===== src/rtl/inst_fetch_pkg.sv =====
// inst_fetch_pkg: bus widths, chip-enable levels, fetch state encodings and reset PC
package inst_fetch_pkg;
   localparam int INST_ADDR_W = 32;
   localparam int INST_W = 32;
   localparam logic CHIP_ENABLE = 1'b1;
   localparam logic CHIP_DISABLE = 1'b0;
   localparam logic [INST_ADDR_W-1:0] RESET_PC = 32'h0000_0000;
   typedef enum logic [1:0] {IF_IDLE, IF_RUN, IF_ERR} if_state_e;
endpackage


===== src/rtl/inst_fetch.sv =====
// inst_fetch: owns the PC, reads the instruction ROM and hands one entry at a time to decode.
// IF_DELAY_SLOT_EN: when defined, the fetch in flight during a branch is kept as the delay slot.
module inst_fetch
   import inst_fetch_pkg::*;
(
   input  logic                   clk,
   input  logic                   rst,
   output logic                   rom_ce_o,
   output logic [INST_ADDR_W-1:0] rom_addr_o,
   input  logic [INST_W-1:0]      rom_inst_i,
   output logic                   if_valid_o,
   input  logic                   id_ready_i,
   output logic [INST_ADDR_W-1:0] if_pc_o,
   output logic [INST_W-1:0]      if_inst_o,
   output logic                   if_adel_o,
   input  logic                   branch_flag_i,
   input  logic [INST_ADDR_W-1:0] branch_target_i,
   input  logic                   flush_i,
   input  logic [INST_ADDR_W-1:0] new_pc_i
);
   if_state_e state_q, state_d;
   logic [INST_ADDR_W-1:0] pc_q, pc_d, epc_q, epc_d;
   logic [INST_W-1:0] inst_q, inst_d;
   logic valid_q, valid_d, adel_q, adel_d, ce_q, ce_d;
   logic squash, adv;
`ifdef IF_DELAY_SLOT_EN
   assign squash = 1'b0;
`else
   assign squash = branch_flag_i;
`endif
   assign adv = (state_q == IF_RUN) && (!valid_q || id_ready_i) && !squash && !flush_i;
   always_comb begin
      state_d = (state_q == IF_IDLE) ? IF_RUN : state_q;
      pc_d = pc_q;
      valid_d = valid_q;
      epc_d = epc_q;
      inst_d = inst_q;
      adel_d = adel_q;
      if (adv) begin
         epc_d = pc_q;
         valid_d = 1'b1;
         adel_d = (pc_q[1:0] != 2'b00);
         inst_d = adel_d ? '0 : rom_inst_i;
         pc_d = adel_d ? pc_q : pc_q + 32'd4;
         state_d = adel_d ? IF_ERR : IF_RUN;
      end else if ((valid_q && id_ready_i) || squash) begin
         valid_d = 1'b0;
      end
      if (branch_flag_i) pc_d = branch_target_i;
      // a flush wins over everything, including an accept in the same cycle
      if (flush_i) begin
         valid_d = 1'b0;
         pc_d = new_pc_i;
         state_d = IF_RUN;
      end
      ce_d = (state_d == IF_IDLE) ? CHIP_DISABLE : CHIP_ENABLE;
   end
   always_ff @(posedge clk or posedge rst) begin
      if (rst) begin
         state_q <= IF_IDLE;
         pc_q <= RESET_PC;
         valid_q <= 1'b0;
         epc_q <= '0;
         inst_q <= '0;
         adel_q <= 1'b0;
         ce_q <= CHIP_DISABLE;
      end else begin
         state_q <= state_d;
         pc_q <= pc_d;
         valid_q <= valid_d;
         epc_q <= epc_d;
         inst_q <= inst_d;
         adel_q <= adel_d;
         ce_q <= ce_d;
      end
   end
   assign rom_ce_o = ce_q;
   assign rom_addr_o = pc_q;
   assign if_valid_o = valid_q;
   assign if_pc_o = epc_q;
   assign if_inst_o = inst_q;
   assign if_adel_o = adel_q;
endmodule


===== config.mk =====
export PLATFORM = ihp-sg13g2
export DESIGN_NAME = inst_fetch
export DESIGN_NICKNAME = d
export VERILOG_FILES = /design/src/rtl/inst_fetch_pkg.sv /design/src/rtl/inst_fetch.sv
export SDC_FILE = /design/constraint.sdc
export NUM_CORES = 1
export LEC_CHECK = 0
export ABC_AREA = 1
export BUFFER_PORTS_ARGS = -buffer_cell sg13g2_buf_2
export CAP_MARGIN = 20
export CELL_PAD_IN_SITES_DETAIL_PLACEMENT = 0
export CELL_PAD_IN_SITES_GLOBAL_PLACEMENT = 1
export CORE_MARGIN = 20
export CORE_UTILIZATION = 39
export CTS_BUF_LIST = sg13g2_buf_8
export CTS_CLUSTER_DIAMETER = 80
export DETAILED_ROUTE_END_ITERATION = 12
export PLACE_DENSITY_LB_ADDON = 0.1
export SYNTH_ARGS = -nofsm -noshare
export SYNTH_HDL_FRONTEND = slang
export SYNTH_SLANG_ARGS = --single-unit

===== constraint.sdc =====
create_clock -name clk -period 2.6 [get_ports clk]
set_clock_uncertainty 0.05 [all_clocks]
set_input_delay 0.13 -clock clk [delete_from_list [all_inputs] [get_ports clk]]
set_output_delay 0.13 -clock clk [all_outputs]
set_load 0.03 [all_outputs]

### Word level (Yosys, flattened, before mapping)

Cells that the tools add are included.

| cells by class | value |
|---|---|
| $mul | 0 |
| muxes and demuxes | 13 |
| shift operators | 0 |
| divide/modulo/power cells | 0 |
| equal/unequal tests | 2 |
| reduce and logical (&&, ||, !) cells | 15 |
| bitwise gates (word level) | 0 |
| $add $sub $neg | 1 |
| magnitude comparators | 0 |

Operators by type and width:

| operator | count |
|---|---|
| 2-to-1 mux 32 bit | 5 |
| adder 32 x 3 -> 32 bit, second input constant | 1 |
| 2-to-1 mux 2 bit | 4 |
| nonzero test 3 bit | 2 |
| logical AND 1 bit | 4 |
| zero test 2 bit | 2 |
| 2-to-1 mux 1 bit | 4 |
| zero test 1 bit | 3 |
| inequality test 3 bit, second input constant | 1 |
| equality test 2 x 1 -> 1 bit, second input constant | 1 |
| logical OR 1 bit | 2 |
| AND reduction 2 bit | 1 |
| nonzero test 2 bit | 1 |

| storage, ports and cells | value |
|---|---|
| memories kept | 0 |
| bits in read-only memories | 0 |
| latch bits | 0 |
| memory bits (writable) | 0 |
| output and inout port bits | 99 |
| input bits | 101 |
| flip-flop bits (word level) | 101 |
| logic and storage cells | 38 |

### Logic depth before layout (Yosys ltp)

Gate-level depths: netlist of the first run.

| depth | value |
|---|---|
| depth after elaboration | 9 |
| depth in mapped cells | 15 |
| mapped depth without buffers | 14 |

### Worst setup path before layout of the first run

No wires, ideal clock.

| timing | value |
|---|---|
| path type | reg-to-reg |
| from | reg pc_q[3] (netlist: rom_addr_o[3]) |
| to | reg pc_q[31] (netlist: rom_addr_o[31]) |
| library setup time | 122 ps |
| slack | 117 ps |
| arrival time | 2311 ps |
| cell stages (with the launch flop) | 16 |
| period minus slack after synthesis | 2483 ps |
| cell sequence | dfrbpq_1 nand3_1 buf_4 nor3_2 nand4_1 nor3_2 nand4_1 nor3_2 nand4_1 nor3_2 nand4_1 nor3_2 nand3_1 nand2_1 nand3_1 a21oi_2 |

| between the ends | value |
|---|---|
| word-level cells in the longest chain between the ends | 5 |

RTL lines:

| item | RTL line | text |
|---|---|---|
| start, declared | inst_fetch.sv:22 | `logic [INST_ADDR_W-1:0] pc_q, pc_d, epc_q, epc_d;` |
| start signal, assigned | inst_fetch.sv:69 | `pc_q <= pc_d;` |
| adder 32 x 3 -> 32 bit | inst_fetch.sv:44 | `pc_d = adel_d ? pc_q : pc_q + 32'd4;` |
| 2-to-1 mux 32 bit | inst_fetch.sv:44 |  |
| 2-to-1 mux 32 bit | inst_fetch.sv:39 | `if (adv) begin` |
| 2-to-1 mux 32 bit | inst_fetch.sv:49 | `if (branch_flag_i) pc_d = branch_target_i;` |
| 2-to-1 mux 32 bit | inst_fetch.sv:51 | `if (flush_i) begin` |

No other way between the ends. The select of a mux whose other input is x is not followed.
A chain may end at the register's enable or synchronous reset.

### Worst setup path after layout of the first run

| timing | value |
|---|---|
| from | reg pc_q[2] (netlist: rom_addr_o[2]) |
| to | reg pc_q[31] (netlist: rom_addr_o[31]) |

The elaborated chain is that of the path after synthesis.

==> summary.txt, run 1 <==
Cells and area
  • Final net count: 879
  • Share of cells above drive strength 1: 0.2935
  • Final Instance Area: 11060 um^2
  • Fin util: 0.5243
  • Number of antenna diodes: 0
  • Fillers: 1274
  • Area Growth Syn to Fin: 31.03%

Critical path
  • Crit end category: register
  • Crit start category: register
  • Worst R2R Path Depth: 15
  • Critical path required time: 2.66 ns
  • Critical Path Fanout Max: 6
  • WS Path Type: reg2reg
  • FF-to-FF End: rom_addr_o[31]
  • RR Startpoint: rom_addr_o[2]
  • R2R setup slack: 0.20 ns
  • Crit path DAT: 2.46 ns

Clocking
  • Worst-path clk slew: 0.03 ns
  • Clock insertion delay at the later pin of the skew report: 0.23 ns
  • Clk Tree Root Cell: buf_8
  • Clk buf depth: 2
  • H-tree depth: 4
  • Clk sink count: 101
  • CTS tree: built
  • CTS Buf Count: 17

Synth
  • Main combinational cell family by area after synthesis: compound AO/OA/AOI/OAI gates
  • Ys Warns: 1
  • Avg Cell Area, Syn: 16.39 um^2
  • Xor and xnor fraction of the mapped netlist area: 0
  • Syn Inst Count: 515
  • Post-synthesis mux area share: 0.004299
  • Top_reg_cell synth: dfrbpq_1
  • Simple-gate share of the synthesized area: 0.1623
  • Post-synthesis cell area: 8442 um^2
  • Seq/Total Area, Yosys: 0.5862
  • Post-synthesis compound-gate area fraction: 0.1671
  • Netlist cell types: 22
  • Synth Net Count: 616
  • FF+latch count, synth: 101

Timing
  • Max Clk Rate: 417.1 MHz
  • Min Tclk post-route: 2.397 ns
  • Worst Max-Slew Pin Slew: 0.3559 ns
  • Final period util: 0.9221
  • RSZ-0062 raised after global routing: yes
  • Max-fanout violation count: 1
  • Hold Violations, Final: 0
  • Final setup violation count: 0
  • Rel. slew slack: 0.8581
  • Max Transition Viols Final: 0

Die
  • # rows: 38
  • Core area: 21100 um^2
  • Initial core utilization: 0.4002
  • Die outline area: 35020 um^2
  • N_taps: 0
  • I/O pin count: 200
  • Die Width: 187.1 um
  • DIE HEIGHT: 187.1 um

Status
  • Outcome: finished with violations
  • Failing checks: max-fanout violations

Route
  • Drt total wl: 22260 um
  • Pre-antenna DRT Iters: 4
  • Antenna violation net count after detailed routing: 0
  • Metal4 WL post-DR: 273 um
  • Wl on Metal2: 11170 um
  • DR vias: 4438
  • Vias/cell: 5.639
  • Wire length on Metal3: 10820 um
  • DRC violations left: 0
  • DR WL/cell: 28.29 um
  • DRC marker count from the first detailed-route iteration: 206

GRT
  • Vias in the first global route: 4752
  • Initial antenna violation count: 0
  • Global-route wire length before repair: 32800 um
  • Largest net degree at the start of global routing: 17
  • Grt ovf: 0
  • Total Routing Usage GR: 0.08432

Power and ir drop
  • Clock group share of total power: 0.210
  • Psw: 0.001017 W
  • Static leakage: 677.5 nW
  • Worst ir drop on vdd: 0.008250 V
  • Combinational Power Share: 0.193
  • Sw Share: 0.2415
  • Cell Pwr Density: 380.6 nW/um^2
  • Reg power frac: 0.596
  • Power Internal: 0.003193 W

Min path
  • Worst hold stages: 3
  • HP Start: rom_inst_i[28]
  • Worst min path class: in2reg
  • Hold endpoint: if_inst_o[28]

Place
  • Post-Place Cell Area: 10430 um^2
  • RD Place Congestion: 0.6052
  • DP Wirelength: 18210 um
  • Number of port buffers: 199

Flow run
  • Number of max-cap violations: 0
-- how the worst max path moves through the flow --
stage                     slack (ns)     startpoint        endpoint
after floorplan                 0.12  rom_addr_o[3]  rom_addr_o[31]
after global placement          0.07  rom_addr_o[3]  rom_addr_o[31]
after detailed placement       -0.03  rom_addr_o[3]  rom_addr_o[31]
after CTS                       0.03  rom_addr_o[3]  rom_addr_o[31]
after global routing           -0.04  rom_addr_o[2]  rom_addr_o[29]
final                           0.20  rom_addr_o[2]  rom_addr_o[31]
-- final cells by class --
cell class	count	area (um^2)	area share
repair buffers	276	2408	0.2176
inverters	76	415.5	0.03756
flip-flops and latches	101	4953	0.4478
tie cells	1	7.258	0.0006561
multi-input cells	305	2818	0.2547
clock inverters	11	59.88	0.005412
clock buffers	17	401.0	0.03625
-- critical path, cell delays in order (launching register included) --
cell and delay (ns):
dfrbpq_2 0.19, nand3_1 0.12, nor3_2 0.11, nand4_1 0.17
nor3_2 0.16, nand4_1 0.21, nor3_2 0.15, nand4_1 0.22
nor3_2 0.14, nand4_1 0.11, buf_2 0.11, nor3_2 0.18
nand3_1 0.15, nand2_1 0.05, nand3_1 0.09, a21oi_2 0.07
-- flip-flops by register name, indices dropped and copies added, names as in the netlist --
signal      flops
if_valid_o      1
rom_addr_o     32
if_pc_o        32
if_inst_o      32
if_adel_o       1
rom_ce_o        1
state_q         2
-- placed cells by master (no fill, tap or decap), types with 2 or more instances in the layout --
master / n
nor2b_1: 2
nor3_2: 5
nand4_1: 5
a21oi_1: 7
buf_2: 203
nand2b_1: 4
buf_1: 69
a22oi_1: 34
nor2_1: 13
inv_1: 86
mux2_1: 2
a21oi_2: 2
a221oi_1: 22
buf_8: 17
nand3_1: 33
dfrbpq_2: 3
dfrbpq_1: 98
nor3_1: 2
nand2_1: 104
o21ai_1: 68
dlygate4sd3_1: 4
-- metrics by stage --
stage | hold slack [ns] | worst slack (ns) | std cells | power [W] | TNS [ns]
3_3_place_gp | 0.2286 | 0.06987 | 741 | 0.003344 | 0
2_1_floorplan | 0.1794 | 0.1171 | 515 | 0.002991 | 0
3_5_place_dp | 0.2315 | -0.03110 | 741 | 0.003351 | -0.05960
6_report | 0.01652 | 0.2026 | 787 | 0.004210 | 0
5_1_grt | 0.0006670 | -0.04462 | 787 | 0.004379 | -0.08297
4_1_cts | 0.001698 | 0.02512 | 774 | 0.004248 | 0
-- cells in the mapped netlist (all sizes together), types with 2 or more instances --
library cell  instances  area [um^2]
a21oi                 9        92.53
a221oi               22        319.3
a22oi                34        368.9
buf                  32        254.0
dfrbpq              101         4948
inv                  76        415.5
mux2                  2        36.29
nand2               104        754.8
nand2b                4        36.29
nand3                33        299.4
nand4                 5        54.43
nor2                 13        94.35
nor2b                 2        18.14
nor3                  7        99.79
o21ai                68        616.9
-- per-layer routing --
| layer | track usage | vias to the layer above | share of wire |
|---|---|---|---|
| Metal1 | - | 2352 | - |
| Metal2 | 0.1975 | 2048 | 0.50 |
| Metal3 | 0.1450 | 38 | 0.49 |
| Metal4 | 0 | 0 | 0.012 |
| Metal5 | 0 | - | 0 |
-- power groups by stage --
stage / Combinational, W / Sequential (W) / Clock [W]
global route: 0.000890 / 0.00253 / 0.000958
detailed placement: 0.000822 / 0.00253 / 0
floorplan: 0.000230 / 0.00276 / 0
finish: 0.000814 / 0.00251 / 0.000886
CTS: 0.000828 / 0.00251 / 0.000908
global placement: 0.000819 / 0.00252 / 0
-- cells by family after synthesis --
family | Yosys count
flops | 101
mux | 2
compound gates | 134
simple gates | 169
other cells | 1
buf+inv | 108
-- repair_timing --
action	in CTS	in global routing
endpoints found under the hold margin	4	0
pin swaps	1	5
setup endpoints to repair	2	7
setup buffers	1	13
hold buffers	4	0
resized for setup	0	3
Power figures use the tool's default switching activity.
==> run 2: changes to the inputs <==
Settings changed: CTS_CLUSTER_DIAMETER 80 to default, REMOVE_ABC_BUFFERS from default to 1.
==> run 2 against run 1 <==
Net effect:
- the flow finishes with violations (max-fanout violations, negative setup slack)
- register-to-register slack worse by 0.16 ns
- clock power down 0.5%
- sequential cell count did not move
- largest cell class unchanged
- count of clock-buffer cells in the layout is the same
- die area is the same
- non-clock buffer count increased by 36
- worst setup slack worse by 0.22 ns
- routed wire length up 2.3%
- global-route usage fell by 0.063 points
- maximum frequency is 8.4% lower
- sequential power hardly changed
==> summary.txt, run 2 (same netlist as run 1, synthesis figures left out) <==
Route
  • DRC violations left: 0 (unchanged)
  • DR vias: 4624 (+4.2%)
  • Wl on Metal2: 11510 um (+3.1%)
  • DR WL/cell: 27.66 um (-2.2%)
  • DRC marker count from the first detailed-route iteration: 270 (+31%)
  • Vias/cell: 5.618 (-0.37%)
  • Drt total wl: 22770 um (+2.3%)
  • Antenna violation net count after detailed routing: 0 (unchanged)
  • Top routing layer used: Metal4
  • Wire length on Metal3: 10750 um (-0.64%)
  • Metal4 WL post-DR: 504 um (+85%)
  • Pre-antenna DRT Iters: 4 (unchanged)

Timing
  • Max Clk Rate: 381.9 MHz (-8.4%)
  • Final period util: 1.007 (+0.08501)
  • Rel. slew slack: 0.8749 (+0.01682)
  • Max-fanout violation count: 1 (unchanged)
  • Final setup violation count: 1 (+1)
  • Min Tclk post-route: 2.618 ns (+0.2210 ns)
  • Hold slack: 0.01616 ns (-0.0003625 ns)
  • Worst setup margin: -0.01844 ns (-0.2210 ns)
  • RSZ-0062 raised after global routing: yes
  • Max Transition Viols Final: 0 (unchanged)
  • Hold Violations, Final: 0 (unchanged)
  • Worst Max-Slew Pin Slew: 0.3137 ns (-0.04216 ns)

Place
  • Number of port buffers: 199 (unchanged)
  • DP Wirelength: 18120 um (-0.51%)
  • Post-Place Cell Area: 10440 um^2 (+0.10%)
  • RD Place Congestion: 0.5701 (-5.8%)
  • Dpl cells: 743 (+0.27%)
  • Placement Setup Slack: -0.04255 ns (-0.01145 ns)

Clocking
  • Clock insertion delay at the later pin of the skew report: 0.23 ns (about the same)
  • Clk buf depth: 2 (unchanged)
  • Worst-path clk slew: 0.03 ns (about the same)
  • H-tree depth: 4 (unchanged)
  • Clk Tree Root Cell: buf_8
  • CTS Buf Count: 17 (unchanged)
  • CTS tree: built
  • Clk sink count: 101 (unchanged)

GRT
  • Global-route wire length before repair: 32670 um (-0.40%)
  • Vias in the first global route: 4800 (+1.0%)
  • Total Routing Usage GR: 0.08369 (-0.0006265)
  • Grt ovf: 0 (unchanged)
  • Largest net degree at the start of global routing: 17 (unchanged)
  • Initial antenna violation count: 0 (unchanged)

Cells and area
  • Number of antenna diodes: 0 (unchanged)
  • Commonest non-fill, non-tap cell in the layout: buf_2
  • Area Growth Syn to Fin: 35.01%
  • Final Instance Area: 11400 um^2 (+3.0%)
  • Sequential Area: 4953 um^2 (unchanged)
  • Fillers: 1220 (-4.2%)
  • Multi-input logic area: 2825 um^2 (+0.26%)
  • Most frequent cells in the layout: buf_2, nand2_1, buf_1
  • Fin util: 0.5402 (+0.01591)
  • Final net count: 915 (+4.1%)
  • Share of cells above drive strength 1: 0.2819 (-0.01162)
  • Final Non-Filler Cells: 823 (+4.6%)

Power and ir drop
  • Static leakage: 664.8 nW (-1.9%)
  • Cell Pwr Density: 372.1 nW/um^2 (-2.2%)
  • Worst ir drop on vdd: 0.006182 V (-25%)

Critical path
  • Crit start category: register
  • Cell family with most CP delay: buffers and inverters
  • Critical path required time: 2.42 ns (-0.24 ns)
  • Critical Path Fanout Max: 3 (-3)
  • WP buf/inv: 29 (+28)
  • Crit path DAT: 2.44 ns (-0.02 ns)
  • WS Path Type: reg2out
  • Crit-path max cell delay: 0.19 ns (-0.03 ns)
  • Slowest cell on crit path: dfrbpq_2
  • Worst path most repeated cell: buf_1
  • Crit end category: output port

Die
  • I/O pin count: 200 (unchanged)
  • Core area: 21100 um^2 (unchanged)
  • N_taps: 0 (unchanged)
  • DIE HEIGHT: 187.1 um (unchanged)
  • # rows: 38 (unchanged)
  • Die Width: 187.1 um (unchanged)
  • Initial core utilization: 0.4002 (unchanged)
  • Die outline area: 35020 um^2 (unchanged)

Flow run
  • Number of max-cap violations: 0 (unchanged)

Min path
  • Worst min path class: in2reg

Status
  • Outcome: finished with violations
  • Failing checks: max-fanout violations, negative setup slack
run 2: changes by cell type in the layout (fill, tap and decap cells not counted), sizes merged:
| cell | before | now |
|---|---|---|
| buf | 289 | 319 |
| dlygate4sd3 | 4 | 10 |
run 2: path summary, 6_finish.rpt:
| kind | cells after the start | end | slack, ns | start |
|---|---|---|---|---|
| setup / recovery | 29 | rom_addr_o[4] | -0.02 | rom_addr_o[4] |
| hold / removal | 3 | if_inst_o[28] | 0.02 | rom_inst_i[28] |
| setup reg to reg | 15 | rom_addr_o[27] | 0.04 | rom_addr_o[4] |
| hold reg to reg | 2 | if_pc_o[17] | 0.24 | if_pc_o[17] |
| max in group asynchronous | 5 | if_pc_o[18] | 1.56 | rst |
| min in group asynchronous | 2 | if_inst_o[2] | 0.20 | rst |
run 2: what timing repair did:
action                     CTS  global route
resized for setup            0             9
hold buffers                 4             6
setup endpoints to repair    3             6
setup buffers                1            41
pin swaps                    2            11
hold endpoints to repair     4             6
run 2: area by class of cell:
| class | instances | share of cell area |
|---|---|---|
| tie cells | 1 | 0.0006367 |
| clock inverters | 11 | 0.005253 |
| repair buffers | 312 | 0.2401 |
| clock buffers | 17 | 0.03518 |
| inverters | 76 | 0.03645 |
| multi-input cells | 305 | 0.2479 |
| flip-flops and latches | 101 | 0.4346 |
run 2: per-stage QoR:
stage / power (W) / TNS (ns)
detailed placement: 0.003350 / -0.07637
CTS: 0.004241 / 0
floorplan: 0.002981 / -87.47
global route: 0.004416 / -1.262
finish: 0.004241 / -0.01844
global placement: 0.003339 / 0
run 2: power breakdown:
group	switching (W)	internal [W]
clock	0.000391	0.000490
combinational	0.000540	0.000305
sequential	0.0000947	0.00242
total	0.00103	0.00321
run 2: metal layers:
metal | track usage | vias to the layer above
Metal1 | - | 2427
Metal2 | 0.1964 | 2129
Metal3 | 0.1436 | 68
Metal4 | 0 | 0
Metal5 | 0 | -
run 2: worst reg2reg max path, stage delays in order (launching register included):
cell	delay [ns]
dfrbpq_2	0.19
nand3_1	0.12
nor3_2	0.16
nand4_1	0.20
nor3_2	0.17
nand4_1	0.21
nor3_2	0.16
nand4_1	0.17
nor3_2	0.16
nand4_1	0.24
nor3_2	0.21
buf_2	0.13
inv_1	0.04
nand2_1	0.04
nand3_1	0.09
a22oi_1	0.08
==> run 3: changes to the inputs <==
Settings changed: PLACE_DENSITY from default to 0.81, PLACE_DENSITY_LB_ADDON 0.1 to default.
==> run 3 against run 2 <==
Net effect:
- the run ends with max-fanout violations unresolved
- core utilization fell by 1.3 points
- maximum frequency rose by 3.8%
- critical path depth fell by 12
- final cell count fell by 3.3%
- worst setup slack improved by 0.096 ns
- via count fell by 2.0%
- sequential share of layout area rose by 1.0 points
==> summary.txt, run 3 (same netlist as run 1, synthesis figures left out) <==
Cells and area
  • Number of antenna diodes: 0 (unchanged)
  • Share of cells above drive strength 1: 0.2952 (+0.01333)
  • Final net count: 888 (-3.0%)
  • Most frequent cells in the layout: buf_2, nand2_1, dfrbpq_1
  • Multi-input logic area: 2832 um^2 (+0.26%)
  • Area Growth Syn to Fin: 31.87%
  • Commonest non-fill, non-tap cell in the layout: buf_2
  • Fillers: 1250 (+2.5%)
  • Sequential Area: 4953 um^2 (unchanged)

Timing
  • Rel. slew slack: 0.8274 (-0.04748)
  • Worst setup margin: 0.07764 ns (+0.09608 ns)
  • Min Tclk post-route: 2.522 ns (-0.09608 ns)
  • Final period util: 0.9701 (-0.03695)
  • Hold Violations, Final: 0 (unchanged)
  • Max Clk Rate: 396.5 MHz (+3.8%)
  • Max-fanout violation count: 1 (unchanged)
  • Max Transition Viols Final: 0 (unchanged)
  • RSZ-0062 raised after global routing: yes
  • Final setup violation count: 0 (-1)
  • Hold slack: 0.01551 ns (-0.0006472 ns)
  • Worst Max-Slew Pin Slew: 0.4327 ns (+0.1190 ns)
  • Final setup TNS: 0 ns (+0.01844 ns)

Critical path
  • Crit end category: register
  • Cell family with most CP delay: simple AND/OR/NAND/NOR gates
  • Slowest cell on crit path: dfrbpq_2
  • Worst path most repeated cell: nor3_2
  • Crit path DAT: 2.58 ns (+0.14 ns)
  • Critical path required time: 2.65 ns (+0.23 ns)
  • Crit-path max cell delay: 0.20 ns (about the same)
  • Crit-path cells: nand3_1 > nor3_2 > nand4_1 > nor3_2 > nand4_1 > nor3_2 > nand4_1 > buf_2 > nor3_2 > nand4_1 > buf_2 > nor3_2 > buf_1 > nand3_1 > nand2_1 > nand3_1 > a21oi_2
  • Critical Path Fanout Max: 4 (+1)
  • WS Path Type: reg2reg
  • WP buf/inv: 3 (-90%)
  • Crit start category: register

Min path
  • Worst min path class: in2reg

Route
  • DRC marker count from the first detailed-route iteration: 246 (-8.9%)
  • DR vias: 4531 (-2.0%)
  • Metal4 WL post-DR: 462 um (-8.3%)
  • DR WL/cell: 27.95 um (+1.0%)
  • Vias/cell: 5.692 (+1.3%)
  • Antenna violation net count after detailed routing: 0 (unchanged)
  • Wire length on Metal3: 10790 um (+0.37%)
  • Wl on Metal2: 11000 um (-4.5%)
  • Pre-antenna DRT Iters: 4 (unchanged)
  • DRC violations left: 0 (unchanged)
  • Drt total wl: 22250 um (-2.3%)

GRT
  • Initial antenna violation count: 0 (unchanged)
  • Global-route wire length before repair: 32850 um (+0.53%)
  • Total Routing Usage GR: 0.08414 (+0.0004556)
  • Grt ovf: 0 (unchanged)
  • Largest net degree at the start of global routing: 17 (unchanged)
  • Vias in the first global route: 4805 (+0.10%)

Flow run
  • Number of max-cap violations: 0 (unchanged)

Clocking
  • CTS Buf Count: 17 (unchanged)
  • Clk Tree Root Cell: buf_8
  • Clock insertion delay at the later pin of the skew report: 0.23 ns (about the same)
  • Clk sink count: 101 (unchanged)
  • H-tree depth: 4 (unchanged)
  • Clk buf depth: 2 (unchanged)
  • Worst-path clk slew: 0.03 ns (about the same)
  • CTS tree: built

Power and ir drop
  • Worst ir drop on vdd: 0.002975 V (-52%)
  • Cell Pwr Density: 378.1 nW/um^2 (+1.6%)
  • Static leakage: 680.0 nW (+2.3%)

Die
  • Initial core utilization: 0.4002 (unchanged)
  • N_taps: 0 (unchanged)
  • I/O pin count: 200 (unchanged)
  • Die outline area: 35020 um^2 (unchanged)
  • Die Width: 187.1 um (unchanged)
  • # rows: 38 (unchanged)
  • Core area: 21100 um^2 (unchanged)
  • DIE HEIGHT: 187.1 um (unchanged)

Place
  • Placement Setup Slack: -0.0007045 ns (+0.04184 ns)
  • DP Wirelength: 17870 um (-1.4%)
  • Number of port buffers: 199 (unchanged)
  • RD Place Congestion: 0.5796 (+1.7%)

Status
  • Outcome: finished with violations
  • Failing checks: max-fanout violations
==> run 3: where the power goes <==
group	internal [W]	switching (W)
Clock	0.000490	0.000386
Sequential	0.00242	0.0000966
Combinational	0.000284	0.000534
==> run 3: cell type report <==
class / instances / share of cell area
inverters: 76 / 0.03748
clock inverters: 11 / 0.005378
repair buffers: 285 / 0.2212
tie cells: 1 / 0.0006519
clock buffers: 17 / 0.03602
flip-flops and latches: 101 / 0.4449
multi-input cells: 305 / 0.2544
==> run 3: what timing repair did <==
item,CTS,global route
gates resized for setup,0,8
hold endpoints to repair,2,1
setup buffers,2,21
hold buffers,2,1
pin swaps,1,11
setup endpoints to repair,4,7
==> run 3: metrics by stage <==
step,total power (W),utilization,instances,instance area (um^2)
detailed placement,0.003351,0.4943,742,10430
CTS,0.004237,0.5185,774,10940
global route,0.004383,0.5277,796,11130
finish,0.004209,0.5277,796,11130
global placement,0.003339,0.4943,742,10430
floorplan,0.002981,-,483,8188
==> run 3: worst paths after layout <==
kind	startpoint	endpoint	slack, ns	depth (start not counted)
setup reg to reg	rom_addr_o[2]	rom_addr_o[29]	0.08	17
hold reg to reg	if_pc_o[11]	if_pc_o[11]	0.24	2
setup / recovery	rom_addr_o[2]	rom_addr_o[29]	0.08	17
hold / removal	rom_inst_i[23]	if_inst_o[23]	0.02	3
min in group asynchronous	rst	if_pc_o[12]	0.15	2
max in group asynchronous	rst	if_pc_o[31]	1.59	5
==> run 3: metal layers <==
metal   part of all wire  vias to the layer above  track usage
Metal1                 -                     2377            -
Metal2              0.49                     2087       0.1970
Metal3              0.48                       67       0.1444
Metal4             0.021                        0    0.0005187
Metal5                 0                        -            0
==> run 3: worst min-delay path: stages <==
cell and delay, ns:
buf_2 0.06, nand2_1 0.03, o21ai_1 0.04
